File: src/rtl/f3_move_ctrl.sv
// Game sequencer for the f3 offset RAM: clear, LFSR scramble, then paced player moves
// with a solved check after each one. Sole driver of every ram_* strobe and field.
module f3_move_ctrl #(
    parameter int unsigned SCRAMBLE_MOVES = 64,
    parameter int unsigned MOVE_GAP       = 4,
    parameter logic [15:0] LFSR_SEED      = 16'hACE1
) (
    input  logic        sysclk,
    input  logic        sysrst_n,
    input  logic        new_game,
    input  logic        player_req,
    input  logic [3:0]  player_pos,
    input  logic        player_horizontal,
    input  logic        player_increase,
    output logic        player_ack,
    input  logic        ram_offset_all_zero,
    output logic        ram_write,
    output logic [3:0]  ram_write_pos,
    output logic        ram_write_horizontal,
    output logic        ram_write_increase,
    output logic        ram_reset,
    output logic        busy,
    output logic        solved,
    output logic [15:0] move_count
);

    typedef enum logic [2:0] {
        StIdle,
        StClear,
        StSettle,
        StScramble,
        StScheck,
        StPlay,
        StPcheck,
        StSolved
    } state_e;

    localparam logic [15:0] ScrambleLoad = 16'(SCRAMBLE_MOVES);
    localparam logic [15:0] GapLoad      = 16'(MOVE_GAP - 1);

    state_e      state_q;
    logic [15:0] lfsr_q;
    logic [15:0] gap_q;
    logic [15:0] scr_left_q;
    logic [1:0]  chk_q;
    logic        lfsr_fb;

    assign lfsr_fb = lfsr_q[15] ^ lfsr_q[13] ^ lfsr_q[12] ^ lfsr_q[10];

    assign busy   = (state_q == StClear) || (state_q == StSettle) ||
                    (state_q == StScramble) || (state_q == StScheck);
    assign solved = (state_q == StSolved);

    // Write strobes and fields are registered: a decision taken at an edge is the write
    // seen by the RAM during the following cycle.
    always_ff @(posedge sysclk or negedge sysrst_n) begin
        if (!sysrst_n) begin
            state_q              <= StIdle;
            lfsr_q               <= LFSR_SEED;
            gap_q                <= 16'd0;
            scr_left_q           <= 16'd0;
            chk_q                <= 2'd0;
            move_count           <= 16'd0;
            player_ack           <= 1'b0;
            ram_write            <= 1'b0;
            ram_write_pos        <= 4'd0;
            ram_write_horizontal <= 1'b0;
            ram_write_increase   <= 1'b0;
            ram_reset            <= 1'b0;
        end else begin
            lfsr_q               <= {lfsr_q[14:0], lfsr_fb};
            player_ack           <= 1'b0;
            ram_write            <= 1'b0;
            ram_write_pos        <= 4'd0;
            ram_write_horizontal <= 1'b0;
            ram_write_increase   <= 1'b0;
            ram_reset            <= 1'b0;
            if (gap_q != 16'd0) begin
                gap_q <= gap_q - 16'd1;
            end

            if (new_game) begin
                state_q    <= StClear;
                ram_reset  <= 1'b1;
                move_count <= 16'd0;
                scr_left_q <= ScrambleLoad;
            end else begin
                case (state_q)
                    StIdle: ;
                    StClear: state_q <= StSettle;
                    // The first scramble write is decided as SETTLE ends so it lands right
                    // after the single quiet cycle.
                    StSettle, StScramble: begin
                        state_q <= StScramble;
                        if (gap_q == 16'd0) begin
                            ram_write            <= 1'b1;
                            ram_write_pos        <= lfsr_q[3:0];
                            ram_write_horizontal <= lfsr_q[4];
                            ram_write_increase   <= lfsr_q[5];
                            gap_q                <= GapLoad;
                            scr_left_q           <= scr_left_q - 16'd1;
                            if (scr_left_q == 16'd1) begin
                                state_q <= StScheck;
                                chk_q   <= 2'd2;
                            end
                        end
                    end
                    StScheck: begin
                        if (chk_q != 2'd0) begin
                            chk_q <= chk_q - 2'd1;
                        end else if (ram_offset_all_zero) begin
                            scr_left_q <= ScrambleLoad;
                            state_q    <= StScramble;
                        end else begin
                            state_q <= StPlay;
                        end
                    end
                    StPlay: begin
                        if (player_req && gap_q == 16'd0) begin
                            player_ack           <= 1'b1;
                            ram_write            <= 1'b1;
                            ram_write_pos        <= player_pos;
                            ram_write_horizontal <= player_horizontal;
                            ram_write_increase   <= player_increase;
                            gap_q                <= GapLoad;
                            if (move_count != 16'hFFFF) begin
                                move_count <= move_count + 16'd1;
                            end
                            chk_q   <= 2'd2;
                            state_q <= StPcheck;
                        end
                    end
                    StPcheck: begin
                        if (chk_q != 2'd0) begin
                            chk_q <= chk_q - 2'd1;
                        end else begin
                            state_q <= ram_offset_all_zero ? StSolved : StPlay;
                        end
                    end
                    StSolved: ;
                    default: state_q <= StIdle;
                endcase
            end
        end
    end

endmodule

File: config.mk
export PLATFORM = asap7
export DESIGN_NAME = f3_move_ctrl
export DESIGN_NICKNAME = d
export VERILOG_FILES = /design/src/rtl/f3_move_ctrl.sv
export SDC_FILE = /design/constraint.sdc
export NUM_CORES = 1
export LEC_CHECK = 0
export BUFFER_PORTS_ARGS = -buffer_cell BUFx4_ASAP7_75t_R
export CAP_MARGIN = 20
export CORE_MARGIN = 1
export CORE_UTILIZATION = 47
export CORNER = BC
export DETAILED_ROUTE_END_ITERATION = 12
export PLACE_DENSITY = 0.77
export SLEW_MARGIN = 20
export SYNTH_ARGS = -nofsm -noshare
export SYNTH_HDL_FRONTEND = slang
export SYNTH_SLANG_ARGS = --single-unit
File: constraint.sdc
# times in ps, capacitances in fF
create_clock -name sysclk -period 420 [get_ports sysclk]
set_input_delay 84 -clock sysclk [delete_from_list [all_inputs] [get_ports sysclk]]
set_output_delay 84 -clock sysclk [all_outputs]
set_load 1 [all_outputs]
**Word level (Yosys, flattened, before mapping)**

Cells that the tools add are included.

- Add/sub/neg operators: 4
- Multiply operators: 0
- Divide/modulo/power cells: 0
- $lt $le $gt $ge: 0
- Equality and inequality tests: 18
- Shift operators: 0
- Multiplexer cells: 47
- Bitwise logic cells: 4
- Reduce and logical (&&, ||, !) cells: 19

Operators with widths:

| kind | number |
|---|---|
| two-way mux 16 bit | 12 |
| case mux 16 bit (2 select lines) | 2 |
| subtractor 16 x 1 -> 16 bit, second input constant | 2 |
| two-way mux 3 bit | 7 |
| adder 16 x 1 -> 16 bit, second input constant | 1 |
| == test 16 x 1 -> 1 bit, second input constant | 1 |
| zero test 16 bit | 1 |
| != test 16 bit, second input constant | 1 |
| nonzero test 16 bit | 1 |
| != test 3 bit, second input constant | 5 |
| case mux 3 bit (5 select lines) | 1 |
| == test 3 bit, second input constant | 4 |
| two-way mux 1 bit | 12 |
| two-way mux 4 bit | 3 |
| two-way mux 2 bit | 5 |
| case mux 4 bit (2 select lines) | 1 |
| AND reduction 4 bit | 2 |
| nonzero test 2 bit | 4 |
| == test 3 x 2 -> 1 bit, second input constant | 2 |
| != test 2 bit, second input constant | 3 |
| case mux 1 bit (2 select lines) | 3 |
| case mux 2 bit (3 select lines) | 1 |
| AND reduction 6 bit | 1 |
| nonzero test 3 bit | 2 |
| other kinds (10) | 15 |

- Flip-flop bits (word level): 78
- Latch bits: 0
- RAM bits: 0
- ROM bits: 0
- Input port bits: 11
- Output and inout bits: 27
- Logic and storage cells: 104
- Memories kept: 0

**Logic depth before layout (Yosys ltp)**

Gate-level depths: netlist (run 1).

- Depth in word-level cells: 5
- Depth in mapped cells: 7
- Mapped depth without buffers: 5

**Worst setup path after synthesis (run 1)**

Ideal clock, no wire load.

- Kind: register to register
- Start: reg gap_q[0]
- End: reg move_count[9]
- Library setup time: 14.6 ps
- Arrival: 205.5 ps
- Required time: 405.4 ps
- Slack: 199.8 ps
- Stages on the path, launching flop included: 8
- Path buffers: 2
- Period minus slack after synthesis: 220.2 ps
- Cell sequence: DFFASRHQNx1 AND4x2 BUFx6f AND4x2 OA211x2 BUFx6f AND4x1 AO21x2

- Longest elaborated chain between the ends: 4

RTL lines:

| what | line | source |
|---|---|---|
| from (decl) | 43 | `logic [15:0] gap_q;` |
| from (signal assigned) | 79 | `gap_q <= gap_q - 16'd1;` |
| from (signal assigned) | 100 | `gap_q <= GapLoad;` |
| from (signal assigned) | 125 | `gap_q <= GapLoad;` |
| zero test 16 bit | 119 | `if (player_req && gap_q == 16'd0) begin` |
| logical AND 1 bit | 119 |  |
| nonzero test 2 bit (no line) | - |  |
| AND reduction 3 bit (no line) | - |  |
| to (signal assigned) | 127 | `move_count <= move_count + 16'd1;` |
| to (decl) | 24 | `output logic [15:0] move_count` |

No other way between the ends.
A chain may end at the register's enable or synchronous reset.

**Worst setup path in the final report (run 1)**

- Start: reg state_q[1]
- End: out busy

- Longest elaborated chain between the ends: 4
- Elaborated cells between the ends (all ways): 7
- Classes of those cells: eq/ne (4); reduce/logical (3)

RTL lines:

| what | line | source |
|---|---|---|
| from (decl) | 41 | `state_e state_q;` |
| from (signal assigned) | 58 | `state_q <= StIdle;` |
| from (signal assigned) | 83 | `state_q <= StClear;` |
| from (signal assigned) | 90 | `StClear: state_q <= StSettle;` |
| == test 3 x 1 -> 1 bit / == test 3 x 2 -> 1 bit (equally long branches) | 50 | `assign busy = (state_q == StClear) \|\| (state_q == StSettle) \|\|` |
| logical OR 1 bit (2 in a row) | 50 |  |
| logical OR 1 bit (*) | 51 | `(state_q == StScramble) \|\| (state_q == StScheck);` |
| to (decl) | 22 | `output logic busy,` |

Mark *: on every way between the ends. The rest lies on a longest branch, timed or not.

==> results of run 1 <==
worst max path at each step:
stage	endpoint
5_1_grt	busy
2_1_floorplan	move_count[9]
3_3_place_gp	move_count[0]
4_1_cts	busy
6_report	busy
3_5_place_dp	move_count[0]
registers in the layout, indices dropped and copies added, names as in the netlist:
register,flops
gap_q,16
lfsr_q,16
move_count,16
scr_left_q,16
ram_write_pos,4
state_q,3
chk_q,2
player_ack,1
ram_reset,1
ram_write,1
ram_write_horizontal,1
ram_write_increase,1
Yosys cell counts, types with 2 or more instances:
cell and n:
AND2x2 27, AND3x1 24, AND3x2 6, AND4x1 23, AND4x2 2, AND5x1 7, AO21x1 18, AO21x2 3
AO32x1 7, AOI21x1 14, BUFx2 8, BUFx3 3, BUFx6f 2, DFFASRHQNx1 78, INVx1 59, NAND2x1 17
NOR2x1 18, NOR3x1 2, OA211x2 5, OA21x2 13, OAI21x1 2, OR3x1 5, OR4x1 7, OR5x1 4
XNOR2x2 16, XOR2x2 2
per-stage QoR:
stage | hold slack [ps] | instance area, um2 | instances
floorplan | 30.8 | 60.5 | 456
global placement | 31.0 | 65.4 | 559
detailed placement | 31.2 | 65.4 | 559
CTS | 29.5 | 67.9 | 575
global route | 29.3 | 67.9 | 575
finish | 28.7 | 67.9 | 575
placed cells by master (no fill, tap or decap), types with 16 or more instances in the layout:
| master | synthesis | routed |
|---|---|---|
| INVx1 | 59 | 59 |
| AND4x1 | 23 | 23 |
| XNOR2x2 | 16 | 16 |
| NAND2x1 | 17 | 17 |
| DFFASRHQNx1 | 78 | 78 |
| AND2x2 | 27 | 27 |
| TIEHIx1 | 1 | 78 |
| BUFx4 | 0 | 46 |
| AO21x1 | 18 | 18 |
| NOR2x1 | 18 | 18 |
| AND3x1 | 24 | 24 |
routing by layer:
metal	wire length (um)	vias up
M6	0	0
M1	-	1434
M4	99	26
M2	370	2173
M5	21	0
M7	0	-
M3	502	232
report_power, final:
part | leakage (uW) | internal (uW) | switching, uW | total (uW)
combinational | 0.0222 | 58.3 | 64.9 | 123
sequential | 0.00808 | 214 | 26.3 | 240
clock | 0.00129 | 66.3 | 119 | 185
layout make-up:
type / count / area, um2 / share of cell area [%]
repair buffers: 37 / 3.78 / 5.56
clock inverters: 7 / 1.59 / 2.34
inverters: 59 / 2.58 / 3.80
flip-flops and latches: 78 / 29.6 / 43.6
multi-input cells: 227 / 23.7 / 34.9
well taps: 80 / 2.33 / 3.44
clock buffers: 9 / 0.919 / 1.35
tie cells: 78 / 3.41 / 5.03
worst register-to-register path, stage by stage, from the launching register on:
cell         delay, ps
DFFASRHQNx1         52
AND4x1              37
AND4x1              66
OA211x2             60
XNOR2x2             33
AND2x2              14
kinds of logic (layout without fill, tap and decap cells):
group                     count (synthesis)  after routing  synth area share, %
xor gates and xnor gates                 18             18                 5.05
DFF                                      78             78                 51.7
other                                     1             78               0.0765
AOI/OAI and AO/OA                        64             64                 11.9
and+or+nand+nor                         145            145                 24.5
buffers and inverters                    73            112                 6.71
==> metrics.md, run 1 <==
| Metric | Value |
|---|---|
| Number of global-route vias before repair | 3617 |
| Area contributors post-synth | DFFASRHQNx1 52%, INVx1 4.5%, XNOR2x2 4.5% |
| WP data arrival | 200 ps |
| Crit share post-route | 67.7% |
| Reg2Reg Capture Point | move_count[0] |
| Total Neg Setup Slack | 0 ps |
| RSZ-0062 raised after global routing | false |
| TritonRoute pass-1 iters | 3 |
| Synth warn | 1 |
| Worst Clk Skew | 3.73 ps |
| Pin count of the biggest net entering global routing | 79 |
| Slew @ Worst Pin | 194 ps |
| Nets | 501 |
| Crit. path cell count | 4 |
| Total number of vias | 3865 |
| DRT iter0 DRCs | 112 |
| R2R Path Start | gap_q[9] |
| Sink Count | 78 |
| R2R setup slack | 146 ps |
| DRT antenna net count | 0 |
| Routed len/inst | 1.73 um |
| Clk slew on worst S/H paths | 22 ps |
| M2 Use GR | 17.6% |
| Area of the die | 170 um2 |
| Io pins | 38 |
| CP required | 336 ps |
| Post_cts resized | 0 |
| Top cell type's share of synthesized area | 51.7% |
| Average size of a mapped cell | 0.151 um2 |
| Initial Util | 48.3% |
| GRT M4 Usage | 2.01% |
| Core area | 118 um2 |
| Syn Inst Count | 379 |
| CP top delay family | flip-flops |
| Util after Layout | 57.3% |
| Leading area contributor after synthesis | DFFASRHQNx1 |
| TritonCTS clock tree | done |
| Post-layout min period | 284 ps |
| DPL Wire Length | 700 um |
| Worst Setup Slack, final | 136 ps |
| Worst path max stage delay | 65 ps |
| CP Capture Type | primary output |
| DRC errors left | 0 |
| CP startpoint kind | register |
| Post-Syn Area | 57.2 um2 |
| Row Count | 40 |
| Buf/Inv on CP | 2 |
| Grt peak-use layer | M2 |
| Insertion delay to the later sink of the worst-skew pair | 49 ps |
| HP Start | lfsr_q[9] |
| GRT Total Usage | 7.48% |
| Critical path launch point | state_q[1] |
| Max_slew headroom | 39.2% |
| Hold crit path type | register to register |
| Design Power | 548 uW |
| Via/cell ratio | 6.72 |
| Ratio of cells with drive above 1 in the final layout | 26.1% |
| First-pass GRT wire length | 1660 um |
| Detailed Route WL | 993 um |
| Htree depth | 3 |
| Max-cap viol count | 0 |
| Worst path slowest cell | DFFASRHQNx1 |
| Static Leak | 0.0316 uW |
| M3 Track Usage GR | 15.1% |
| Chip width | 13.0 um |
| Distinct cell type count after synthesis | 33 |
| Sequential share of the synthesized area | 51.7% |
| Top FF cell, synth | DFFASRHQNx1 |
| Endpoint, Worst Hold | lfsr_q[10] |
| #FFs+latches synth | 78 |
| Setup WS pre-CTS | 152 ps |
| Die Y | 13.0 um |
| Final GP Congestion | 0.534 |
| GRT overflow | 0 |
| # diodes | 0 |
| R2r worst-path depth | 5 |
| Fraction of registers with async set/reset | 100% |
| Setup CP Type | register to primary output |
| Fin. Hold Viols | 0 |
| Pwr dens | 8070 nW/um2 |
| Syn-to-layout area delta | 18.8% |
| PortBufs | 37 |
| # fillers | 592 |
| Worst hold stages | 1 |
| Clk root buf | BUFx4 |
| Fmax | 3520 MHz |
| # setup viols final | 0 |
| Post-CTS Setup Repair Bufs | 0 |
| Crit-path cells | INVx1, OA21x2, OR2x2, BUFx4 |
| Final Max Slew Viols | 0 |
| Cts hold-fix bufs | 0 |
| Max VDD drop | 0.00318 V |
| Worst-path maximum fanout | 9 |
| Run status | finished, final reports clean |
| Num CTS Buffers | 9 |
| Clock buffer depth | 2 |
(Power assumes the default switching activity.)
==> run 2: changes to the inputs <==
--- a/config.mk
+++ b/config.mk
@@ -5,6 +5,7 @@
 export SDC_FILE = /design/constraint.sdc
 export NUM_CORES = 1
 export LEC_CHECK = 0
+export ABC_AREA = 1
 export BUFFER_PORTS_ARGS = -buffer_cell BUFx4_ASAP7_75t_R
 export CAP_MARGIN = 20
 export CORE_MARGIN = 1
==> constraint.sdc (replaced) <==
# times in ps, capacitances in fF
create_clock -name sysclk -period 280 [get_ports sysclk]
set_input_delay 56 -clock sysclk [delete_from_list [all_inputs] [get_ports sysclk]]
set_output_delay 56 -clock sysclk [all_outputs]
set_load 1 [all_outputs]
==> metrics.md, run 2 <==
| Metric | Value |
|---|---|
| Clk root buf | BUFx4 |
| Nets | 565 (+13%) |
| Sequential share of the synthesized area | 46.1% (-5.6 points) |
| Count leader, synth | DFFASRHQNx1 |
| Post_cts resized | 0 (unchanged) |
| DRC errors left | 0 (unchanged) |
| DRT antenna net count | 0 (unchanged) |
| Die Y | 13.7 um (+5.0%) |
| Pwr dens | 14200 nW/um2 (+76%) |
| Max-cap viol count | 0 (unchanged) |
| Sink Count | 78 (unchanged) |
| Most frequent cells in the layout | 78 x DFFASRHQNx1, 78 x TIEHIx1, 66 x INVx1, 56 x NAND2x1, 50 x NOR2x1 |
| Fin. Hold Viols | 0 (unchanged) |
| WL M4 | 83 um (-16%) |
| PortBufs | 37 (unchanged) |
| Total Neg Setup Slack | 0 ps (unchanged) |
| Routed len/inst | 1.57 um (-9.3%) |
| # fillers | 686 (+16%) |
| Finished Layout Cells | 643 (+12%) |
| CP startpoint kind | register |
| GRT overflow | 0 (unchanged) |
| DPL Wire Length | 768 um (+9.7%) |
| R2r worst-path depth | 8 (+3) |
| CP required | 314 ps (-22 ps) |
| Slew @ Worst Pin | 112 ps (-82.8 ps) |
| Io pins | 38 (unchanged) |
| Chip width | 13.7 um (+5.0%) |
| M3 routed WL | 521 um (+3.8%) |
| CP Capture Type | register |
| Post-Syn Area | 64.1 um2 (+12%) |
| Cts hold-fix bufs | 0 (unchanged) |
| Average size of a mapped cell | 0.148 um2 (-2.0%) |
| Top post-synthesis cells by count | 78 x DFFASRHQNx1, 66 x INVx1, 56 x NAND2x1, 50 x NOR2x1, 25 x AO21x1 |
| Clock buffer depth | 2 (unchanged) |
| Fmax | 4040 MHz |
| Syn Inst Count | 434 (+15%) |
| Ratio of cells with drive above 1 in the final layout | 22.0% (-4.1 points) |
| Post-layout min period | 248 ps |
| Crit share post-route | 88.5% |
| Wl on M2 | 377 um (+1.9%) |
| TritonRoute pass-1 iters | 3 (unchanged) |
| Top cell type's share of synthesized area | 46.1% (-5.6 points) |
| First-pass GRT wire length | 1710 um (+3.4%) |
| # diodes | 0 (unchanged) |
| Max VDD drop | 0.00427 V (+34%) |
| Post-CTS Setup Repair Bufs | 0 (unchanged) |
| # setup viols final | 0 (unchanged) |
| Static Leak | 0.0348 uW (+9.9%) |
| R2R Path Start | move_count[0] |
| Via/cell ratio | 6.08 (-9.6%) |
| RSZ-0062 raised after global routing | false |
| DRT iter0 DRCs | 57 (-49%) |
| Critical path launch point | move_count[0] |
| Setup CP Type | register to register |
| Area contributors post-synth | DFFASRHQNx1 46%, NAND2x1 7.6%, NOR2x1 6.8% |
| GRT Total Usage | 7.23% (-0.25 points) |
| Top FF cell, synth | DFFASRHQNx1 |
| Final Max Slew Viols | 0 (unchanged) |
| Placed Cells | 627 (+12%) |
| Num CTS Buffers | 9 (unchanged) |
| Distinct cell type count after synthesis | 35 (+6.1%) |
| Worst hold stages | 1 (unchanged) |
| Row Count | 42 (+5.0%) |
| Insertion delay to the later sink of the worst-skew pair | 48 ps (about the same) |
| Syn-to-layout area delta | 16.1% |
| Initial Util | 48.7% (+0.42 points) |
| HP Start | new_game |
| Leading area contributor after synthesis | DFFASRHQNx1 |
| Core area | 132 um2 (+11%) |
| Run status | finished, final reports clean |
| Worst Clk Skew | 3.10 ps (-0.620 ps) |
| Htree depth | 3 (unchanged) |
| #FFs+latches synth | 78 (unchanged) |
| Hold crit path type | primary input to register |
| WP data arrival | 282 ps (+81 ps) |
| Number of global-route vias before repair | 3760 (+4.0%) |
| Synth warn | 1 (unchanged) |
| TritonCTS clock tree | done |
| Area of the die | 187 um2 (+10%) |
| Fraction of registers with async set/reset | 100% (unchanged) |
| Max_slew headroom | 65.1% (+26 points) |
| Clk slew on worst S/H paths | 18 ps (-4 ps) |
| Total number of vias | 3909 (+1.1%) |
| Worst-path maximum fanout | 11 (+2) |
| Pin count of the biggest net entering global routing | 56 (-29%) |
| Detailed Route WL | 1010 um (+1.4%) |
| Final GP Congestion | 0.563 (+5.5%) |
run 2: final timing paths:
| path | slack (ps) | endpoint |
|---|---|---|
| hold / removal | 20 | ram_reset |
| min in group asynchronous | 26 | player_ack |
| setup reg to reg | 32 | move_count[6] |
| max in group asynchronous | 177 | gap_q[4] |
| hold reg to reg | 30 | lfsr_q[7] |
| setup / recovery | 32 | move_count[6] |
run 2: through the flow:
stage / power, uW / instance area [um2] / hold WS (ps) / util, % / setup slack, ps
after global routing: 1100 / 74.4 / 16.4 / 56.5 / 23.8
after global placement: 812 / 72.9 / 31.4 / 55.4 / 42.7
after CTS: 1070 / 74.4 / 17.6 / 56.5 / 34.1
after detailed placement: 819 / 72.9 / 31.2 / 55.4 / 36.7
final: 1060 / 74.4 / 20.4 / 56.5 / 32.3
after floorplan: 771 / 67.5 / 30.2 / - / 65.5
run 2: cell families after synthesis:
kind of cell,share of synthesized area (%)
AND/OR/NAND/NOR,27.1
AO/OA/AOI/OAI,14.0
buffers and inverters,6.73
flip-flops,46.1
XOR/XNOR,6.00
other,0.0682
run 2: cell type report:
class                      count  area, um2  share of cell area (%)
multi-input combinational    275       30.2                    40.6
sequential                    78       29.6                    39.7
timing repair buffer          40       4.04                    5.43
tie                           78       3.41                    4.58
inverter                      72       3.28                    4.41
tap                           84       2.45                    3.29
clock buffer                  11       1.06                    1.43
clock inverter                 5      0.423                   0.568
run 2: metal layers:
metal | vias to the layer above | share of wire, % | global-route usage [%]
M7 | - | 0 | 0
M6 | 0 | 0 | 0
M5 | 0 | 2.4 | 1.98
M4 | 26 | 8.2 | 3.16
M3 | 155 | 52 | 14.6
M2 | 2214 | 37 | 15.7
M1 | 1514 | - | -
run 2: worst max-delay path, cell delays in order, from the launching register on:
cell,delay [ps]
DFFASRHQNx1,63
NOR2x2,20
NAND2x2,23
NOR2x2,15
NAND3x1,26
NOR3x1,16
NOR2x1,42
NAND2x1,15
OAI21x1,8
run 2: power by group:
group / total (uW) / internal, uW / leakage [uW] / switching (uW)
clock: 249 / 96.5 / 0.00108 / 153
sequential: 433 / 362 / 0.00814 / 70.8
combinational: 377 / 163 / 0.0255 / 214
total: 1060 / 622 / 0.0348 / 438
==> run 3: changes to the inputs <==
--- a/config.mk
+++ b/config.mk
@@ -5,14 +5,14 @@
 export SDC_FILE = /design/constraint.sdc
 export NUM_CORES = 1
 export LEC_CHECK = 0
-export ABC_AREA = 1
+export ABC_AREA = 0
 export BUFFER_PORTS_ARGS = -buffer_cell BUFx4_ASAP7_75t_R
 export CAP_MARGIN = 20
 export CORE_MARGIN = 1
 export CORE_UTILIZATION = 47
 export CORNER = BC
 export DETAILED_ROUTE_END_ITERATION = 12
-export PLACE_DENSITY = 0.77
+export PLACE_DENSITY = 0.75
 export SLEW_MARGIN = 20
 export SYNTH_ARGS = -nofsm -noshare
 export SYNTH_HDL_FRONTEND = slang
==> metrics.md, run 3 (synthesized netlist as in run 1, its figures left out) <==
| Metric | Value |
|---|---|
| Run status | finished, final reports clean |
| # diodes | 0 (unchanged) |
| Total Neg Setup Slack | 0 ps (unchanged) |
| TritonRoute pass-1 iters | 4 (+1) |
| Nets | 504 (-11%) |
| Comb power frac | 22.5% (-13 points) |
| Reg power frac | 43.1% (+2.2 points) |
| Number of global-route vias before repair | 3556 (-5.4%) |
| # setup viols final | 0 (unchanged) |
| Crit share post-route | 91.9% (+3.4 points) |
| Worst Clk Skew | 3.61 ps (+0.503 ps) |
| Clock buffer depth | 2 (unchanged) |
| Finished Layout Cells | 578 (-10%) |
| DPL Wire Length | 724 um (-5.8%) |
| DRT antenna net count | 0 (unchanged) |
| Final Max Slew Viols | 0 (unchanged) |
| GRT overflow | 0 (unchanged) |
| Detailed Route WL | 1020 um (+1.2%) |
| GRT Total Usage | 7.74% (+0.51 points) |
| Syn-to-layout area delta | 18.3% |
| Max VDD drop | 0.00529 V (+24%) |
| WL M4 | 116 um (+40%) |
| Fin. Hold Viols | 0 (unchanged) |
| CP Capture Type | primary output |
| Hold crit path type | primary input to register |
| Fmax | 3890 MHz (-3.7%) |
| Clk slew on worst S/H paths | 20 ps (+2 ps) |
| Total number of vias | 3887 (-0.56%) |
| Clock power frac | 34.4% (+11 points) |
| Chip width | 13.0 um (-4.8%) |
| CP startpoint kind | register |
| Io pins | 38 (unchanged) |
| Num CTS Buffers | 9 (unchanged) |
| Sw Pwr | 308 uW (-30%) |
| Most frequent cells in the layout | 78 x DFFASRHQNx1, 78 x TIEHIx1, 59 x INVx1, 46 x BUFx4, 27 x AND2x2 |
| Htree depth | 3 (unchanged) |
| Via/cell ratio | 6.72 (+11%) |
| WP data arrival | 201 ps (-80 ps) |
| Area of the die | 170 um2 (-9.3%) |
| DRT iter0 DRCs | 98 (+72%) |
| PortBufs | 37 (unchanged) |
| Cts hold-fix bufs | 0 (unchanged) |
| Slew @ Worst Pin | 162 ps (+50.4 ps) |
| Insertion delay to the later sink of the worst-skew pair | 49 ps (about the same) |
| Max_slew headroom | 49.4% (-16 points) |
| Placed Cells | 562 (-10%) |
| First-pass GRT wire length | 1690 um (-1.1%) |
| Final GP Congestion | 0.541 (-4.0%) |
| Post_cts resized | 0 (unchanged) |
| Pin count of the biggest net entering global routing | 79 (+41%) |
| Core area | 118 um2 (-10%) |
| TritonCTS clock tree | done |
| Wl on M2 | 370 um (-1.9%) |
| Post-layout min period | 257 ps (+9.59 ps) |
| M3 routed WL | 512 um (-1.7%) |
| Setup CP Type | register to primary output |
| Post-CTS Setup Repair Bufs | 0 (unchanged) |
| Pwr dens | 12400 nW/um2 (-13%) |
| Static Leak | 0.0320 uW (-8.1%) |
| Sink Count | 78 (unchanged) |
| Die Y | 13.0 um (-4.8%) |
| Worst-path maximum fanout | 9 (-2) |
| Pint | 528 uW (-15%) |
| Row Count | 40 (-4.8%) |
| Switching share of power | 36.9% (-4.4 points) |
| Routed len/inst | 1.76 um (+13%) |
| CP required | 224 ps (-90 ps) |
| DRC errors left | 0 (unchanged) |
| R2R setup slack | 32 ps (about the same) |
| Max-cap viol count | 0 (unchanged) |
| Ratio of cells with drive above 1 in the final layout | 26.5% (+4.5 points) |
| Clk root buf | BUFx4 |
| RSZ-0062 raised after global routing | false |
| Initial Util | 48.3% (-0.42 points) |
-- run 3: worst paths after layout --
kind                            start             to  cells after the start
setup / recovery           state_q[1]           busy                      4
hold / removal               new_game      ram_reset                      1
setup reg to reg             gap_q[0]  move_count[0]                      5
hold reg to reg             lfsr_q[9]     lfsr_q[10]                      1
max in group asynchronous    sysrst_n      lfsr_q[5]                      1
min in group asynchronous    sysrst_n  move_count[2]                      1
-- run 3: cell type report --
type                       count  area (um2)
clock buffer                  10        1.15
inverter                      59        2.58
tap                           80        2.33
sequential                    78        29.6
clock inverter                 6       0.816
fill                         612        50.8
multi-input combinational    227        23.7
tie                           78        3.41
timing repair buffer          40        4.04
-- run 3: power by group through the flow --
stage / combinational, uW / clock (uW) / sequential [uW]
4_1_cts: 187 / 289 / 360
5_1_grt: 195 / 301 / 362
3_5_place_dp: 186 / 0 / 368
6_report: 188 / 288 / 360
3_3_place_gp: 183 / 0 / 366
2_1_floorplan: 165 / 0 / 362
-- run 3: routing by layer --
metal  global-route usage [%]  share of wire, %
M2                       18.0                36
M3                       15.3                50
M4                       2.54                11
M5                       2.30               2.0
M6                          0                 0
M7                          0                 0
-- run 3: critical path, cell delays in order, from the launching register on --
cell,delay (ps)
DFFASRHQNx1,65
INVx1,28
OA21x2,26
OR2x2,16
BUFx4,17
-- run 3: through the flow --
step / hold WS, ps / area (um2) / util (%) / power [uW] / setup slack (ps)
floorplan: 30.2 / 60.5 / - / 527 / 59.8
global placement: 31.2 / 65.6 / 55.4 / 549 / 41.8
detailed placement: 31.7 / 65.6 / 55.4 / 555 / 37.3
CTS: 22.0 / 67.6 / 57.1 / 836 / 23.4
global route: 21.9 / 67.6 / 57.1 / 859 / 16.4
finish: 24.6 / 67.6 / 57.1 / 836 / 22.7
